$ cat config.mk
export PLATFORM = asap7
export DESIGN_NAME = bit_serial_adder
export DESIGN_NICKNAME = d
export VERILOG_FILES = /design/src/rtl/bit_serial_adder_pkg.sv /design/src/rtl/FA_rtl.sv /design/src/rtl/bit_serial_adder.sv
export SDC_FILE = /design/constraint.sdc
export NUM_CORES = 1
export LEC_CHECK = 0
export ABC_AREA = 0
export BUFFER_PORTS_ARGS = -buffer_cell BUFx4_ASAP7_75t_R
export CORE_ASPECT_RATIO = 1.75
export CORE_MARGIN = 1
export CORE_UTILIZATION = 43
export CORNER = TC
export DETAILED_ROUTE_END_ITERATION = 12
export PLACE_DENSITY = 0.75
export SETUP_SLACK_MARGIN = 15.0
export SYNTH_ARGS = -nofsm -noshare
export SYNTH_HDL_FRONTEND = slang
export SYNTH_SLANG_ARGS = --single-unit
export TNS_END_PERCENT = 1
$ cat constraint.sdc
# times in ps, capacitances in fF
create_clock -name clk -period 767 [get_ports clk]
set_clock_uncertainty 10 [all_clocks]
set_input_delay 191.75 -clock clk [delete_from_list [all_inputs] [get_ports clk]]
set_output_delay 191.75 -clock clk [all_outputs]
set_load 1 [all_outputs]
$ cat src/rtl/bit_serial_adder_pkg.sv
// Shared types and helpers for the bit-serial adder.
package bit_serial_adder_pkg;

   typedef enum logic [1:0] {
      StIdle,
      StCalc,
      StDone
   } state_e;

   // Bit counter width; a 1-bit operand still needs one counter bit.
   function automatic int unsigned cnt_width(input int unsigned n);
      return (n > 1) ? $clog2(n) : 1;
   endfunction

endpackage

$ cat src/rtl/FA_rtl.sv
// Single-bit full adder reused by the bit-serial adder datapath.
module FA_rtl (
   input  logic a,
   input  logic b,
   input  logic cin,
   output logic cout,
   output logic sum
);

   assign sum  = a ^ b ^ cin;
   assign cout = (a & b) | (a & cin) | (b & cin);

endmodule

$ cat src/rtl/bit_serial_adder.sv
// NBITS-wide adder that runs one full adder over NBITS cycles, LSB first,
// with val/rdy handshakes on both the operand and result sides.
module bit_serial_adder
   import bit_serial_adder_pkg::*;
#(
   parameter int unsigned NBITS = 8
) (
   input  logic             clk,
   input  logic             reset,
   input  logic             in_val,
   output logic             in_rdy,
   input  logic [NBITS-1:0] in_a,
   input  logic [NBITS-1:0] in_b,
   input  logic             in_cin,
   output logic             out_val,
   input  logic             out_rdy,
   output logic [NBITS-1:0] out_sum,
   output logic             out_cout
);

   localparam int unsigned     CntW    = cnt_width(NBITS);
   localparam logic [CntW-1:0] CntLast = CntW'(NBITS - 1);

   state_e           r_state;
   state_e           w_state_next;
   logic [NBITS-1:0] r_a;
   logic [NBITS-1:0] r_b;
   logic [NBITS-1:0] r_sum;
   logic             r_carry;
   logic [CntW-1:0]  r_cnt;

   logic             w_fa_sum;
   logic             w_fa_cout;
   logic             w_fire;
   logic [NBITS-1:0] w_sum_shift;

   FA_rtl u_fa (
      .a    (r_a[0]),
      .b    (r_b[0]),
      .cin  (r_carry),
      .cout (w_fa_cout),
      .sum  (w_fa_sum)
   );

   assign in_rdy   = (r_state == StIdle) && !reset;
   assign out_val  = (r_state == StDone);
   assign out_sum  = r_sum;
   assign out_cout = r_carry;
   assign w_fire   = in_val && in_rdy;

   // New sum bit enters at the MSB so the LSB lands at bit 0 after NBITS shifts.
   always_comb begin
      w_sum_shift            = r_sum >> 1;
      w_sum_shift[NBITS-1]   = w_fa_sum;
   end

   always_comb begin
      w_state_next = r_state;
      unique case (r_state)
         StIdle:  if (w_fire) w_state_next = StCalc;
         StCalc:  if (r_cnt == CntLast) w_state_next = StDone;
         StDone:  if (out_rdy) w_state_next = StIdle;
         default: w_state_next = StIdle;
      endcase
   end

   always_ff @(posedge clk or posedge reset) begin
      if (reset) begin
         r_state <= StIdle;
         r_a     <= '0;
         r_b     <= '0;
         r_sum   <= '0;
         r_carry <= 1'b0;
         r_cnt   <= '0;
      end else begin
         r_state <= w_state_next;
         if (w_fire) begin
            r_a     <= in_a;
            r_b     <= in_b;
            r_carry <= in_cin;
            r_sum   <= '0;
            r_cnt   <= '0;
         end else if (r_state == StCalc) begin
            r_a     <= r_a >> 1;
            r_b     <= r_b >> 1;
            r_sum   <= w_sum_shift;
            r_carry <= w_fa_cout;
            r_cnt   <= r_cnt + CntW'(1);
         end
      end
   end

endmodule
$ cat asap7_excerpts/config.mk
# From asap7/config.mk (excerpt)
# The design's config.mk overrides what is set with ?=.
export DONT_USE_CELLS          = *x1p*_ASAP7* *xp*_ASAP7*
export DONT_USE_CELLS          += SDF* ICG*
export IO_PLACER_H             ?= M4
export IO_PLACER_V             ?= M5
export MIN_ROUTING_LAYER       ?= M2
export MIN_CLK_ROUTING_LAYER   ?= M4
export MAX_ROUTING_LAYER       ?= M7
$ cat asap7_excerpts/tech.lef
# From asap7/lef/asap7_tech_1x_201209.lef (excerpt)
LAYER M2
  TYPE ROUTING ;
  DIRECTION HORIZONTAL ;
  WIDTH 0.018 ;
  PITCH 0.045 0.036 ;
END M2
LAYER M3
  TYPE ROUTING ;
  DIRECTION VERTICAL ;
  PITCH 0.036 ;
  WIDTH 0.018 ;
END M3
LAYER M4
  TYPE ROUTING ;
  DIRECTION HORIZONTAL ;
  PITCH 0.048 ;
  WIDTH 0.024 ;
END M4
LAYER M5
  TYPE ROUTING ;
  DIRECTION VERTICAL ;
  PITCH 0.048 ;
  WIDTH 0.024 ;
END M5
LAYER M6
  TYPE ROUTING ;
  DIRECTION HORIZONTAL ;
  PITCH 0.064 ;
  WIDTH 0.032 ;
END M6
LAYER M7
  TYPE ROUTING ;
  DIRECTION VERTICAL ;
  PITCH 0.064 ;
  WIDTH 0.032 ;
  TYPE ROUTING ;
  DIRECTION VERTICAL ;
END M7
# From asap7/lef/asap7sc7p5t_28_R_1x_220121a.lef (excerpt)
SITE asap7sc7p5t
  CLASS CORE ;
  SIZE 0.054 BY 0.270 ;
END asap7sc7p5t
$ cat asap7_excerpts/setRC.tcl
# From asap7/setRC.tcl (excerpt)
# kohm/um and fF/um, for estimates until the routed wires are extracted.
set_layer_rc -layer M2 -resistance 4.62311E-02 -capacitance 1.84542E-01
set_layer_rc -layer M3 -resistance 3.63251E-02 -capacitance 1.53955E-01
set_layer_rc -layer M4 -resistance 2.03083E-02 -capacitance 1.89434E-01
set_layer_rc -layer M5 -resistance 1.93005E-02 -capacitance 1.71593E-01
set_layer_rc -layer M6 -resistance 1.18619E-02 -capacitance 1.76146E-01
set_layer_rc -layer M7 -resistance 1.25311E-02 -capacitance 1.47030E-01
set_wire_rc -signal -resistance 3.23151E-02 -capacitance 1.73323E-01
set_wire_rc -clock -resistance 5.13971E-02 -capacitance 1.44549E-01
$ cat asap7_excerpts/cells.lib
/* Excerpt of the cell library that the flow read, with its values unchanged. Cells: for some kinds
   of gate, the type with the most instances after synthesis of run 1. Some cells of the worst setup
   path after layout of run 1 are included. Some of that path's arcs have their delay table, in
   full. The other tables are samples, cut to their first index points. Units and nominal
   conditions, the same in each file, are given once. Other cells, attributes and tables are
   omitted. */
/* asap7/lib/NLDM/asap7sc7p5t_INVBUF_RVT_TT_nldm_220122.lib.gz */
library (asap7sc7p5t_INVBUF_RVT_TT_nldm_211120) {
  delay_model : table_lookup;
  capacitive_load_unit (1,ff);
  leakage_power_unit : "1pW";
  time_unit : "1ps";
  voltage_unit : "1V";
  input_threshold_pct_fall : 50;
  input_threshold_pct_rise : 50;
  nom_temperature : 25;
  nom_voltage : 0.7;
  output_threshold_pct_fall : 50;
  output_threshold_pct_rise : 50;
  slew_lower_threshold_pct_fall : 10;
  slew_lower_threshold_pct_rise : 10;
  slew_upper_threshold_pct_fall : 90;
  slew_upper_threshold_pct_rise : 90;
  operating_conditions (PVT_0P7V_25C) {
    process : 1;
    temperature : 25;
    voltage : 0.7;
  }
  lu_table_template (delay_template_7x7_x1) {
    variable_1 : input_net_transition;
    variable_2 : total_output_net_capacitance;
  }
  cell (BUFx4_ASAP7_75t_R) {
    area : 0.10206;
    pin (Y) {
      direction : output;
      function : "A";
      timing () {
        related_pin : "A";
        timing_sense : positive_unate;
        timing_type : combinational;
        cell_fall (delay_template_7x7_x1) {
          index_1 ("5, 10, 20, 40, 80, 160, 320");
          index_2 ("2.88, 5.76, 11.52, 23.04, 46.08, 92.16, 184.32");
          values ( \
            "26.2343, 29.8807, 35.8191, 46.0612, 65.2762, 102.994, 178.149", \
            "27.8941, 31.5193, 37.4587, 47.7371, 66.9636, 104.715, 179.896", \
            "31.4725, 35.1102, 41.0524, 51.3385, 70.5737, 108.308, 183.491", \
            "38.9116, 42.5448, 48.4766, 58.6905, 77.8623, 115.406, 190.55", \
            "50.9699, 54.8296, 60.9802, 71.3553, 90.5755, 128.231, 203.381", \
            "67.451, 71.7564, 78.3801, 89.2315, 108.58, 146.122, 221.033", \
            "89.6679, 94.5543, 101.947, 113.531, 133.21, 170.792, 245.969" \
          );
        }
      }
    }
    pin (A) {
      direction : input;
      capacitance : 0.538751;
      rise_capacitance : 0.538751;
      fall_capacitance : 0.538594;
    }
  }
  cell (INVx1_ASAP7_75t_R) {
    area : 0.04374;
    leakage_power () {
      value : 51.1588;
    }
    pin (Y) {
      direction : output;
      function : "!A";
    }
    pin (A) {
      direction : input;
      capacitance : 0.619928;
      rise_capacitance : 0.619928;
      fall_capacitance : 0.619647;
    }
  }
  cell (INVx2_ASAP7_75t_R) {
    area : 0.05832;
    pin (Y) {
      direction : output;
      function : "!A";
      timing () {
        related_pin : "A";
        timing_sense : negative_unate;
        timing_type : combinational;
        cell_rise (delay_template_7x7_x1) {
          index_1 ("5, 10, 20, 40, 80, 160, 320");
          index_2 ("1.44, 2.88, 5.76, 11.52, 23.04, 46.08, 92.16");
          values ( \
            "6.49347, 9.41474, 15.2047, 26.5584, 49.3146, 94.8683, 185.85", \
            "8.27935, 11.1874, 16.9408, 28.3718, 51.0889, 96.5722, 187.521", \
            "11.0707, 14.8192, 20.7805, 32.1129, 54.7735, 100.292, 191.147", \
            "14.8689, 20.0835, 27.8112, 39.6002, 62.1793, 107.58, 198.812", \
            "20.0249, 27.2426, 38.1003, 53.869, 77.4781, 122.866, 213.88", \
            "27.0267, 36.9854, 52.263, 74.0819, 105.708, 153.744, 243.782", \
            "36.7686, 50.5268, 71.2707, 101.886, 145.512, 209.626, 305.512" \
          );
        }
      }
    }
    pin (A) {
      direction : input;
      capacitance : 1.19281;
      rise_capacitance : 1.19281;
      fall_capacitance : 1.19161;
    }
  }
}
/* asap7/lib/NLDM/asap7sc7p5t_SEQ_RVT_TT_nldm_220123.lib */
library (asap7sc7p5t_SEQ_RVT_TT_nldm_220123) {
  power_lut_template (passive_power_template_7x1) {
    variable_1 : input_transition_time;
  }
  cell (DFFASRHQNx1_ASAP7_75t_R) {
    area : 0.37908;
    leakage_power () {
      value : 288.555;
    }
    pin (QN) {
      direction : output;
      function : "IQN";
    }
    pin (CLK) {
      direction : input;
      capacitance : 0.462899;
      rise_capacitance : 0.462899;
      fall_capacitance : 0.461096;
      internal_power () {
        when : "(!D * !RESETN * !SETN * !QN)";
        rise_power (passive_power_template_7x1) {
          index_1 ("5, 10");
          values ( \
            "0.267014, 0.264108" \
          );
        }
      }
    }
    pin (D) {
      direction : input;
      capacitance : 0.561679;
      rise_capacitance : 0.561679;
      fall_capacitance : 0.558755;
    }
    pin (RESETN) {
      direction : input;
      capacitance : 0.73979;
      rise_capacitance : 0.73979;
      fall_capacitance : 0.737324;
    }
    pin (SETN) {
      direction : input;
      capacitance : 1.07945;
      rise_capacitance : 1.07724;
      fall_capacitance : 1.07945;
    }
    ff (IQN,IQNN) {
      clear : "!SETN";
      clocked_on : "CLK";
      next_state : "!D";
      preset : "!RESETN";
    }
  }
}
/* asap7/lib/NLDM/asap7sc7p5t_SIMPLE_RVT_TT_nldm_211120.lib.gz */
library (asap7sc7p5t_SIMPLE_RVT_TT_nldm_211120) {
  power_lut_template (power_template_7x7_x1) {
    variable_1 : input_transition_time;
    variable_2 : total_output_net_capacitance;
  }
  cell (AND3x1_ASAP7_75t_R) {
    area : 0.08748;
    leakage_power () {
      value : 100.76;
    }
    pin (Y) {
      direction : output;
      function : "(A * B * C)";
      internal_power () {
        related_pin : "C";
        rise_power (power_template_7x7_x1) {
          index_1 ("5, 10");
          index_2 ("0.72, 1.44");
          values ( \
            "0.0961498, 0.100344", \
            "0.092988, 0.09699" \
          );
        }
      }
    }
    pin (A) {
      direction : input;
      capacitance : 0.589755;
      rise_capacitance : 0.589102;
      fall_capacitance : 0.589755;
    }
    pin (B) {
      direction : input;
      capacitance : 0.553015;
      rise_capacitance : 0.553015;
      fall_capacitance : 0.541101;
    }
    pin (C) {
      direction : input;
      capacitance : 0.55229;
      rise_capacitance : 0.55229;
      fall_capacitance : 0.539277;
    }
  }
}
; ---- Word-level counts from Yosys, hierarchy flattened
; Index checks and enable logic that the tools add are counted.
[op_classes]
n_eq_ne = 6
bitwise = 7
n_reduce_logical = 6
addsub = 1
muxes = 14
[ops]
columns = op, count
row1 = $mux W8, 6
row2 = $mux W2, 3
row3 = $mux W3, 2
row4 = $pmux W2 S3, 1
row5 = $ne A2 B2 Y1 const B, 2
row6 = $add A3 B1 Y3 const B, 1
row7 = $and A1 B1 Y1, 3
row8 = $eq A3 B3 Y1 const B, 1
row9 = $reduce_and A3 Y1, 1
row10 = $eq A2 B1 Y1 const B, 1
row11 = $eq A2 B2 Y1 const B, 1
row12 = $logic_and A1 B1 Y1, 2
row13 = $logic_not A2 Y1, 1
row14 = $mux W1, 2
row15 = $ne A2 B1 Y1 const B, 1
row16 = $or A1 B1 Y1, 2
row17 = $reduce_bool A2 Y1, 1
row18 = $xor A1 B1 Y1, 2
row19 = $logic_not A1 Y1, 1
[word_totals]
inputBits = 21
reg_bits = 30
out_inout_bits = 11
elab_cells = 40

; ---- Longest topological paths before layout
; Gate-level depths: netlist of run 1.
[logic_depth]
word_depth = 5
ltp_mapped = 6
mapped_depth_nobuf = 5

; ---- Cells and area by module
; Synthesis of run 1 repeated with hierarchy kept, for this count alone.
[unflattened]
cells_unflattened = 186
area_unflattened_um2 = 27.119
[by_module_without_submodules]
columns = mod, n_inst, cells_per_inst, area_per_inst_um2, seq_area_each_um2
row1 = bit_serial_adder, 1, 183, 26.769, 11.372
row2 = FA_rtl, 1, 3, 0.350, 0.000

; ---- Worst setup path after synthesis of run 1
; Ideal clock, no wire load.
[synth_timing]
path_kind = in2out
start = input reset
end = output in_rdy
path_buffers = 0
t_required_ps = 565.2
stages = 2
t_arrival_ps = 281.8
setup_slack_ps = 283.4
path_cell_list = INVx2 > AND3x2
[synth_between]
elab_chain_cells = 2
[synth_lines]
columns = element, line_no
row1 = "start, declared", bit_serial_adder.sv:9  ; input logic reset,
row2 = $logic_not A1 Y1 (no line), -
row3 = $logic_and A1 B1 Y1, bit_serial_adder.sv:45  ; assign in_rdy = (r_state == StIdle) && !reset;
row4 = "end, declared", bit_serial_adder.sv:11  ; output logic in_rdy,
; No other way between the ends.

; ---- Worst setup path in the final report of run 1
; Same ends and word-level chain as after synthesis.

; ---- Cells and area after synthesis of run 1, for the excerpt's cell types
[synth_cells_by_type]
columns = lib_cell, count, area_um2
row1 = DFFASRHQNx1, 30, 11.372
row2 = INVx1, 29, 1.268
row3 = AND3x1, 15, 1.312
row4 = INVx2, 3, 0.175
row5 = other types (18), 66, 7.275
row6 = all cells, 143, 21.403

; ---- Slew, load and delay along the final worst setup path of run 1
; With extracted wires. A load is pins plus wire; the timer also models wire resistance, so a delay can differ from the table's value at that load.
[layout_launch]
path_kind = in2out
port_arrival_ps = 191.8
[layout_arcs]
columns = lib_cell, pins, edges, input_wire_delay_ps, input_transition_ps, output_load_fF, cell_delay_ps, out_arrival_ps
row1 = BUFx4, A to Y, fall to fall, 0.1, 0.2, 2.02, 23.5, 215.3
row2 = INVx2, A to Y, fall to rise, 0.1, 11.5, 26.93, 56.5, 272.0
row3 = AND3x2, C to Y, rise to rise, 1.6, 129.0, 1.79, 45.0, 318.5
row4 = BUFx4, A to Y, rise to rise, 0.2, 18.0, 1.14, 25.9, 344.6
[layout_capture]
t_arrival_ps = 344.7
t_required_ps = 565.2
setup_slack_ps = 220.5

==> results.tsv, run 1 <==
stage	metric	value	unit
synthesis	yosysSeqAreaShare	53.1	%
hold_path	hold_start	r_cnt[2]$_DFFE_PP0P_	
floorplanning	dieArea	83.1	sq um
placement	io_buffers	31	
critical_path	worst-path-max-fanout	31	
global_route	grtUsageTotal	6.27	%
timing	relSlewSlack	36.5	%
clocking	cts_setup_buffers	0	
synthesis	synthArstFlopShare	100	%
clocking	path_clk_slew	26	ps
cells_and_area	final_area	27.4	sq um
cells_and_area	final_net_count	222	
detailed_routing	vias	1496	
critical_path	startpoint_type	primary input	
placement	hpwl	279	um
timing	drv_slew	0	
critical_path	r2r_start	r_state[1]$_DFFE_PP0P_	
power	power_leakage	16.3	nW
detailed_routing	viasPerCell	5.60	
synthesis	synthCells	143	
clocking	holdBufCountCts	0	
floorplanning	rows	34	
synthesis	avgSynthCellArea	0.150	sq um
synthesis	synth_cell_types	22	
detailed_routing	m4WireLength	51	um
clocking	cts-htree-levels	2	
clocking	cts_tree	done	
critical_path	arrival	345	ps
power	p_per_area	8520	mW/mm^2
synthesis	yosysMostFrequentCell	DFFASRHQNx1	
clocking	clk_latency	49	ps
cells_and_area	diodes	0	
detailed_routing	wl_per_cell	1.47	um
power	p_clk_share	10.8	%
power	p_sw_share	34.8	%
synthesis	yosys_warnings	1	
timing	worst_slack	221	ps
critical_path	critical_path.startpoint	reset	
power	p_int	152	uW
cells_and_area	nFillCells	267	
global_route	grt_max_degree	32	
global_route	overflow	0	
power	switchingPower	81.2	uW
synthesis	synth_top_area_cell	DFFASRHQNx1	
detailed_routing	m3WireLength	200	um
critical_path	path_class	in2out	
timing	setup_viol	0	
floorplanning	ioPinCount	32	
power	comb_power_share	50.9	%
detailed_routing	ant_nets	0	
synthesis	syn_area	21.4	sq um
timing	rsz0062_at_grt	false	
synthesis	synth_area_leaders	DFFASRHQNx1 53%, AO221x1 8.9%, AND3x1 6.1%	
timing	post-route-period-util	71.2	%
placement	place_ws	218	ps
detailed_routing	drt-initial-drc-count	86	
placement	place_congestion	0.494	
critical_path	crit_required	565	ps
synthesis	synth-seq-cells	30	
floorplanning	coreArea	48.6	sq um
hold_path	hold_class	reg2reg	
timing	tightest_slew	203	ps
detailed_routing	wl_m2	126	um
global_route	grt_pass1_vias	1487	
power	vdd_drop_max	3440	uV
timing	fin_crit	546	ps
clocking	clock_path_buffers	2	
detailed_routing	drc	0	
global_route	grt_pass1_wl	648	um
cells_and_area	area_growth	27.8	%
timing	setup_tns	0	ps
floorplanning	start_util	44.1	%
job	max-cap-violations	0	
status	outcome	complete, no violations	
synthesis	synthTopCellsByCount	30 x DFFASRHQNx1, 29 x INVx1, 15 x AND3x1	
placement	place_area	26.8	sq um
floorplanning	die_y	11.3	um
clocking	cts_root_buf	BUFx2	
clocking	cts-resized-gates	0	
critical_path	endpoint_kind	output port	
timing	hold_ws	51.4	ps
clocking	cts_made_buffers	5	
detailed_routing	firstDrtPassIters	6	
power	power_frac_seq	38.3	%
cells_and_area	layout-drive-gt1-share	28.6	%
detailed_routing	wirelength	393	um
synthesis	yosysTopAreaCellShare	53.1	%
clocking	cts_sinks	30	
timing	max_freq	1.83	GHz
synthesis	synth_ff_type	DFFASRHQNx1	
timing	hold_viol	0	
floorplanning	die_x	7.33	um
==> worst max-delay path: stages <==
cell and delay [ps]:
BUFx4 24, INVx2 57, AND3x2 45, BUFx4 26
==> cell type report <==
cell class	count	area, sq um	share of cell area, %
clock buffers	6	0.539	1.97
tie cells	30	1.31	4.80
repair buffers	31	3.16	11.6
well taps	68	1.98	7.25
inverters	32	1.44	5.28
multi-input cells	70	7.54	27.6
flip-flops and latches	30	11.4	41.6
==> cells by family after synthesis <==
logic type	count (synthesis)	share of synthesized area (%)
other	1	0.204
and+or+nand+nor	26	11.1
buffers and inverters	42	11.4
AOI/OAI and AO/OA	43	23.2
DFF	30	53.1
adders and majority gates	1	0.954
==> power by group through the flow <==
| stage | clock [mW] | sequential (mW) | combinational (mW) |
|---|---|---|---|
| floorplan | 0 | 0.0880 | 0.101 |
| global placement | 0 | 0.0904 | 0.118 |
| detailed placement | 0 | 0.0909 | 0.119 |
| CTS | 0.0255 | 0.0895 | 0.120 |
| global route | 0.0272 | 0.0906 | 0.126 |
| finish | 0.0252 | 0.0892 | 0.119 |
==> layer usage <==
layer	share of wire [%]	GRT usage, %	up-vias
M1	-	-	567
M2	32	12.5	810
M3	51	12.9	100
M4	13	3.24	19
M5	3.6	2.12	0
M6	0	0	0
M7	0	0	-
==> per-stage QoR <==
step	power (mW)	utilization (%)	cells
finish	0.233	56.3	267
global route	0.244	56.3	267
CTS	0.235	56.3	267
detailed placement	0.210	55.2	261
global placement	0.208	55.2	261
floorplan	0.189	-	172
==> flip-flops by register name, indices dropped and copies added (netlist names) <==
name,cells
out_sum,8
r_a,8
r_b,8
r_cnt,3
r_state,2
out_cout,1
==> path summary, 6_finish.rpt <==
check                                          to  slack (ps)  cells after the start
hold / removal             r_state[1]$_DFFE_PP0P_          51                      1
hold reg to reg            r_state[1]$_DFFE_PP0P_          51                      1
max in group asynchronous  out_sum[1]$_DFFE_PP0P_         549                      2
min in group asynchronous  out_sum[5]$_DFFE_PP0P_         165                      2
setup reg to reg               r_b[5]$_DFFE_PP0P_         382                      3
setup / recovery                           in_rdy         221                      4
==> cell usage in the layout, fill, tap and decap left out, drive strengths merged <==
master	n
AND2	3
AND3	16
AO21	14
AO221	13
BUF	37
DFFASRHQN	30
FA	1
INV	32
NAND2	2
NOR2	1
OA21	2
OA211	11
OAI21	3
OR3	2
OR4	2
TIEHI	30
(Power assumes the default switching activity.)
==> inputs of run 2 (changes only) <==
Settings changed: ABC_AREA 0 to 1, PLACE_DENSITY 0.75 to 0.74.
Clock period 767 ps to 530 ps, I/O delays scaled along.
==> results.tsv, run 2 <==
stage	metric	value	unit
synthesis	synthTopCellsByCount	34 x NAND2x1, 32 x INVx1, 30 x DFFASRHQNx1	
power	comb_power_share	53.5	%
placement	dp.cells	302	
synthesis	synth_ff_type	DFFASRHQNx1	
synthesis	yosysSeqAreaShare	47.6	%
power	vdd_drop_max	4820	uV
power	power_leakage	19.5	nW
job	max-cap-violations	0	
synthesis	synthCells	174	
power	p_clk_share	12.4	%
synthesis	synth_adder_area_share	0.854	%
global_route	grtUsageTotal	6.02	%
clocking	cts_setup_buffers	0	
synthesis	yosysTopAreaCellShare	47.6	%
hold_path	hold_class	reg2reg	
cells_and_area	final_area	30.6	sq um
cells_and_area	final_cells	310	
power	switchingPower	141	uW
global_route	grt_pass1_wl	692	um
critical_path	crit_required	388	ps
power	p_sw_share	42.1	%
timing	tightest_slew	204	ps
timing	worst_slack	136	ps
floorplanning	start_util	44.2	%
cells_and_area	area_growth	28.2	%
power	finalPower	336	uW
cells_and_area	nFillCells	324	
synthesis	avgSynthCellArea	0.137	sq um
clocking	clk_latency	52	ps
detailed_routing	vias	1577	
detailed_routing	drc	0	
timing	rsz0062_at_grt	false	
timing	fin_crit	394	ps
placement	place_ws	164	ps
cells_and_area	final_common_cell	NAND2x1	
clocking	cts_sinks	30	
floorplanning	dieArea	90.6	sq um
synthesis	synthArstFlopShare	100	%
clocking	clock_path_buffers	2	
power	p_int	195	uW
timing	relSlewSlack	36.1	%
cells_and_area	layout-drive-gt1-share	20.2	%
synthesis	synth_cell_types	18	
critical_path	worst-path-max-fanout	21	
critical_path	critPathBufInv	3	
clocking	cts_made_buffers	5	
synthesis	synth_compound_area_share	14.3	%
clocking	cts_tree	done	
clocking	cts-resized-gates	0	
floorplanning	coreArea	54.1	sq um
clocking	cts-htree-levels	2	
power	p_per_area	11000	mW/mm^2
detailed_routing	firstDrtPassIters	2	
power	power_frac_seq	34.1	%
timing	setup_tns	0	ps
cells_and_area	post-route-util	56.7	%
placement	place_area	30.0	sq um
floorplanning	die_x	7.64	um
critical_path	startpoint_type	flop	
clocking	path_clk_slew	31	ps
critical_path	critPathSlowestCell	DFFASRHQNx1	
synthesis	synth_comb_area_leader	simple AND/OR/NAND/NOR gates	
synthesis	synth_area_leaders	DFFASRHQNx1 48%, NAND2x1 12%, AOI21x1 8.8%	
floorplanning	die_y	11.9	um
critical_path	slowest_delay	87	ps
floorplanning	rows	36	
clocking	holdBufCountCts	0	
cells_and_area	layout_common_cells	34 x NAND2x1, 32 x INVx1, 31 x BUFx4	
synthesis	synth-seq-cells	30	
synthesis	yosys_warnings	1	
timing	drv_slew	0	
critical_path	crit_chain	INVx1 > BUFx3 > NOR2x1 > BUFx4	
synthesis	synth-simple-area-share	27.2	%
critical_path	path_class	reg2out	
global_route	overflow	0	
cells_and_area	final_net_count	259	
status	outcome	complete, no violations	
floorplanning	ioPinCount	32	
clocking	cts_root_buf	BUFx2	
timing	post-route-period-util	74.3	%
synthesis	synth-xor-area-share	0.671	%
timing	hold_ws	47.1	ps
critical_path	endpoint_kind	output port	
detailed_routing	viasPerCell	5.09	
detailed_routing	wl_per_cell	1.28	um
synthesis	synth_top_area_cell	DFFASRHQNx1	
timing	hold_viol	0	
placement	place_congestion	0.481	
critical_path	arrival	251	ps
detailed_routing	wirelength	396	um
synthesis	yosysMostFrequentCell	NAND2x1	
global_route	grt_max_degree	32	
detailed_routing	drt-initial-drc-count	32	
critical_path	cpLargestDelayFamily	buffers and inverters	
detailed_routing	ant_nets	0	
placement	hpwl	301	um
placement	io_buffers	31	
timing	max_freq	2.54	GHz
cells_and_area	diodes	0	
synthesis	syn_area	23.9	sq um
global_route	grt_pass1_vias	1588	
timing	setup_viol	0	
==> run 2: cell count changes after synthesis, sizes merged, moves of 3 or more <==
cell,delta
OA211,-11
AND2,-3
NOR2,+7
AOI21,+18
AND3,+5
NAND2,+35
AO221,-13
AO21,-3
==> run 2: metal layers <==
metal  share of wire [%]  wire length (um)  track usage, %
M3                    54               212            12.9
M6                     0                 0               0
M2                    33               132            11.2
M7                     0                 0               0
M5                   4.8                19            2.83
M4                   8.1                32            2.52
==> run 2: worst register-to-register path: cells and delay by family (launching register included) <==
kind | cells | stage delay, ps
flops | 1 | 95
compound gates | 1 | 85
buf+inv | 2 | 79
simple gates | 3 | 52
==> run 2: final timing paths <==
kind | start | to | slack, ps | depth (start not counted)
max in group asynchronous | reset | out_sum[7]$_DFFE_PP0P_ | 365 | 3
min reg2reg | r_a[7]$_DFFE_PP0P_ | r_a[7]$_DFFE_PP0P_ | 47 | 1
min | r_a[7]$_DFFE_PP0P_ | r_a[7]$_DFFE_PP0P_ | 47 | 1
min in group asynchronous | reset | r_state[1]$_DFFE_PP0P_ | 111 | 3
max | r_state[0]$_DFFE_PP0P_ | out_val | 136 | 4
max reg2reg | r_state[1]$_DFFE_PP0P_ | r_b[2]$_DFFE_PP0P_ | 190 | 6
==> run 2: power by group through the flow <==
stage / Sequential [mW] / Clock [mW] / Combinational [mW]
2_1_floorplan: 0.114 / 0 / 0.156
3_3_place_gp: 0.116 / 0 / 0.179
3_5_place_dp: 0.117 / 0 / 0.181
4_1_cts: 0.115 / 0.0419 / 0.182
5_1_grt: 0.117 / 0.0444 / 0.190
6_report: 0.115 / 0.0415 / 0.180
==> run 2: cell type report <==
cell class | count | area (sq um) | area share (%)
sequential | 30 | 11.4 | 37.1
multi-input combinational | 103 | 10.3 | 33.5
timing repair buffer | 35 | 3.51 | 11.5
tap | 72 | 2.10 | 6.85
inverter | 32 | 1.40 | 4.57
tie | 30 | 1.31 | 4.28
clock buffer | 6 | 0.539 | 1.76
clock inverter | 2 | 0.146 | 0.476
==> run 2: cell families after synthesis <==
| logic type | after synthesis |
|---|---|
| simple gates | 69 |
| other cells | 1 |
| buf+inv | 40 |
| fa+ha+maj | 1 |
| xor+xnor | 1 |
| compound gates | 32 |
| flops | 30 |
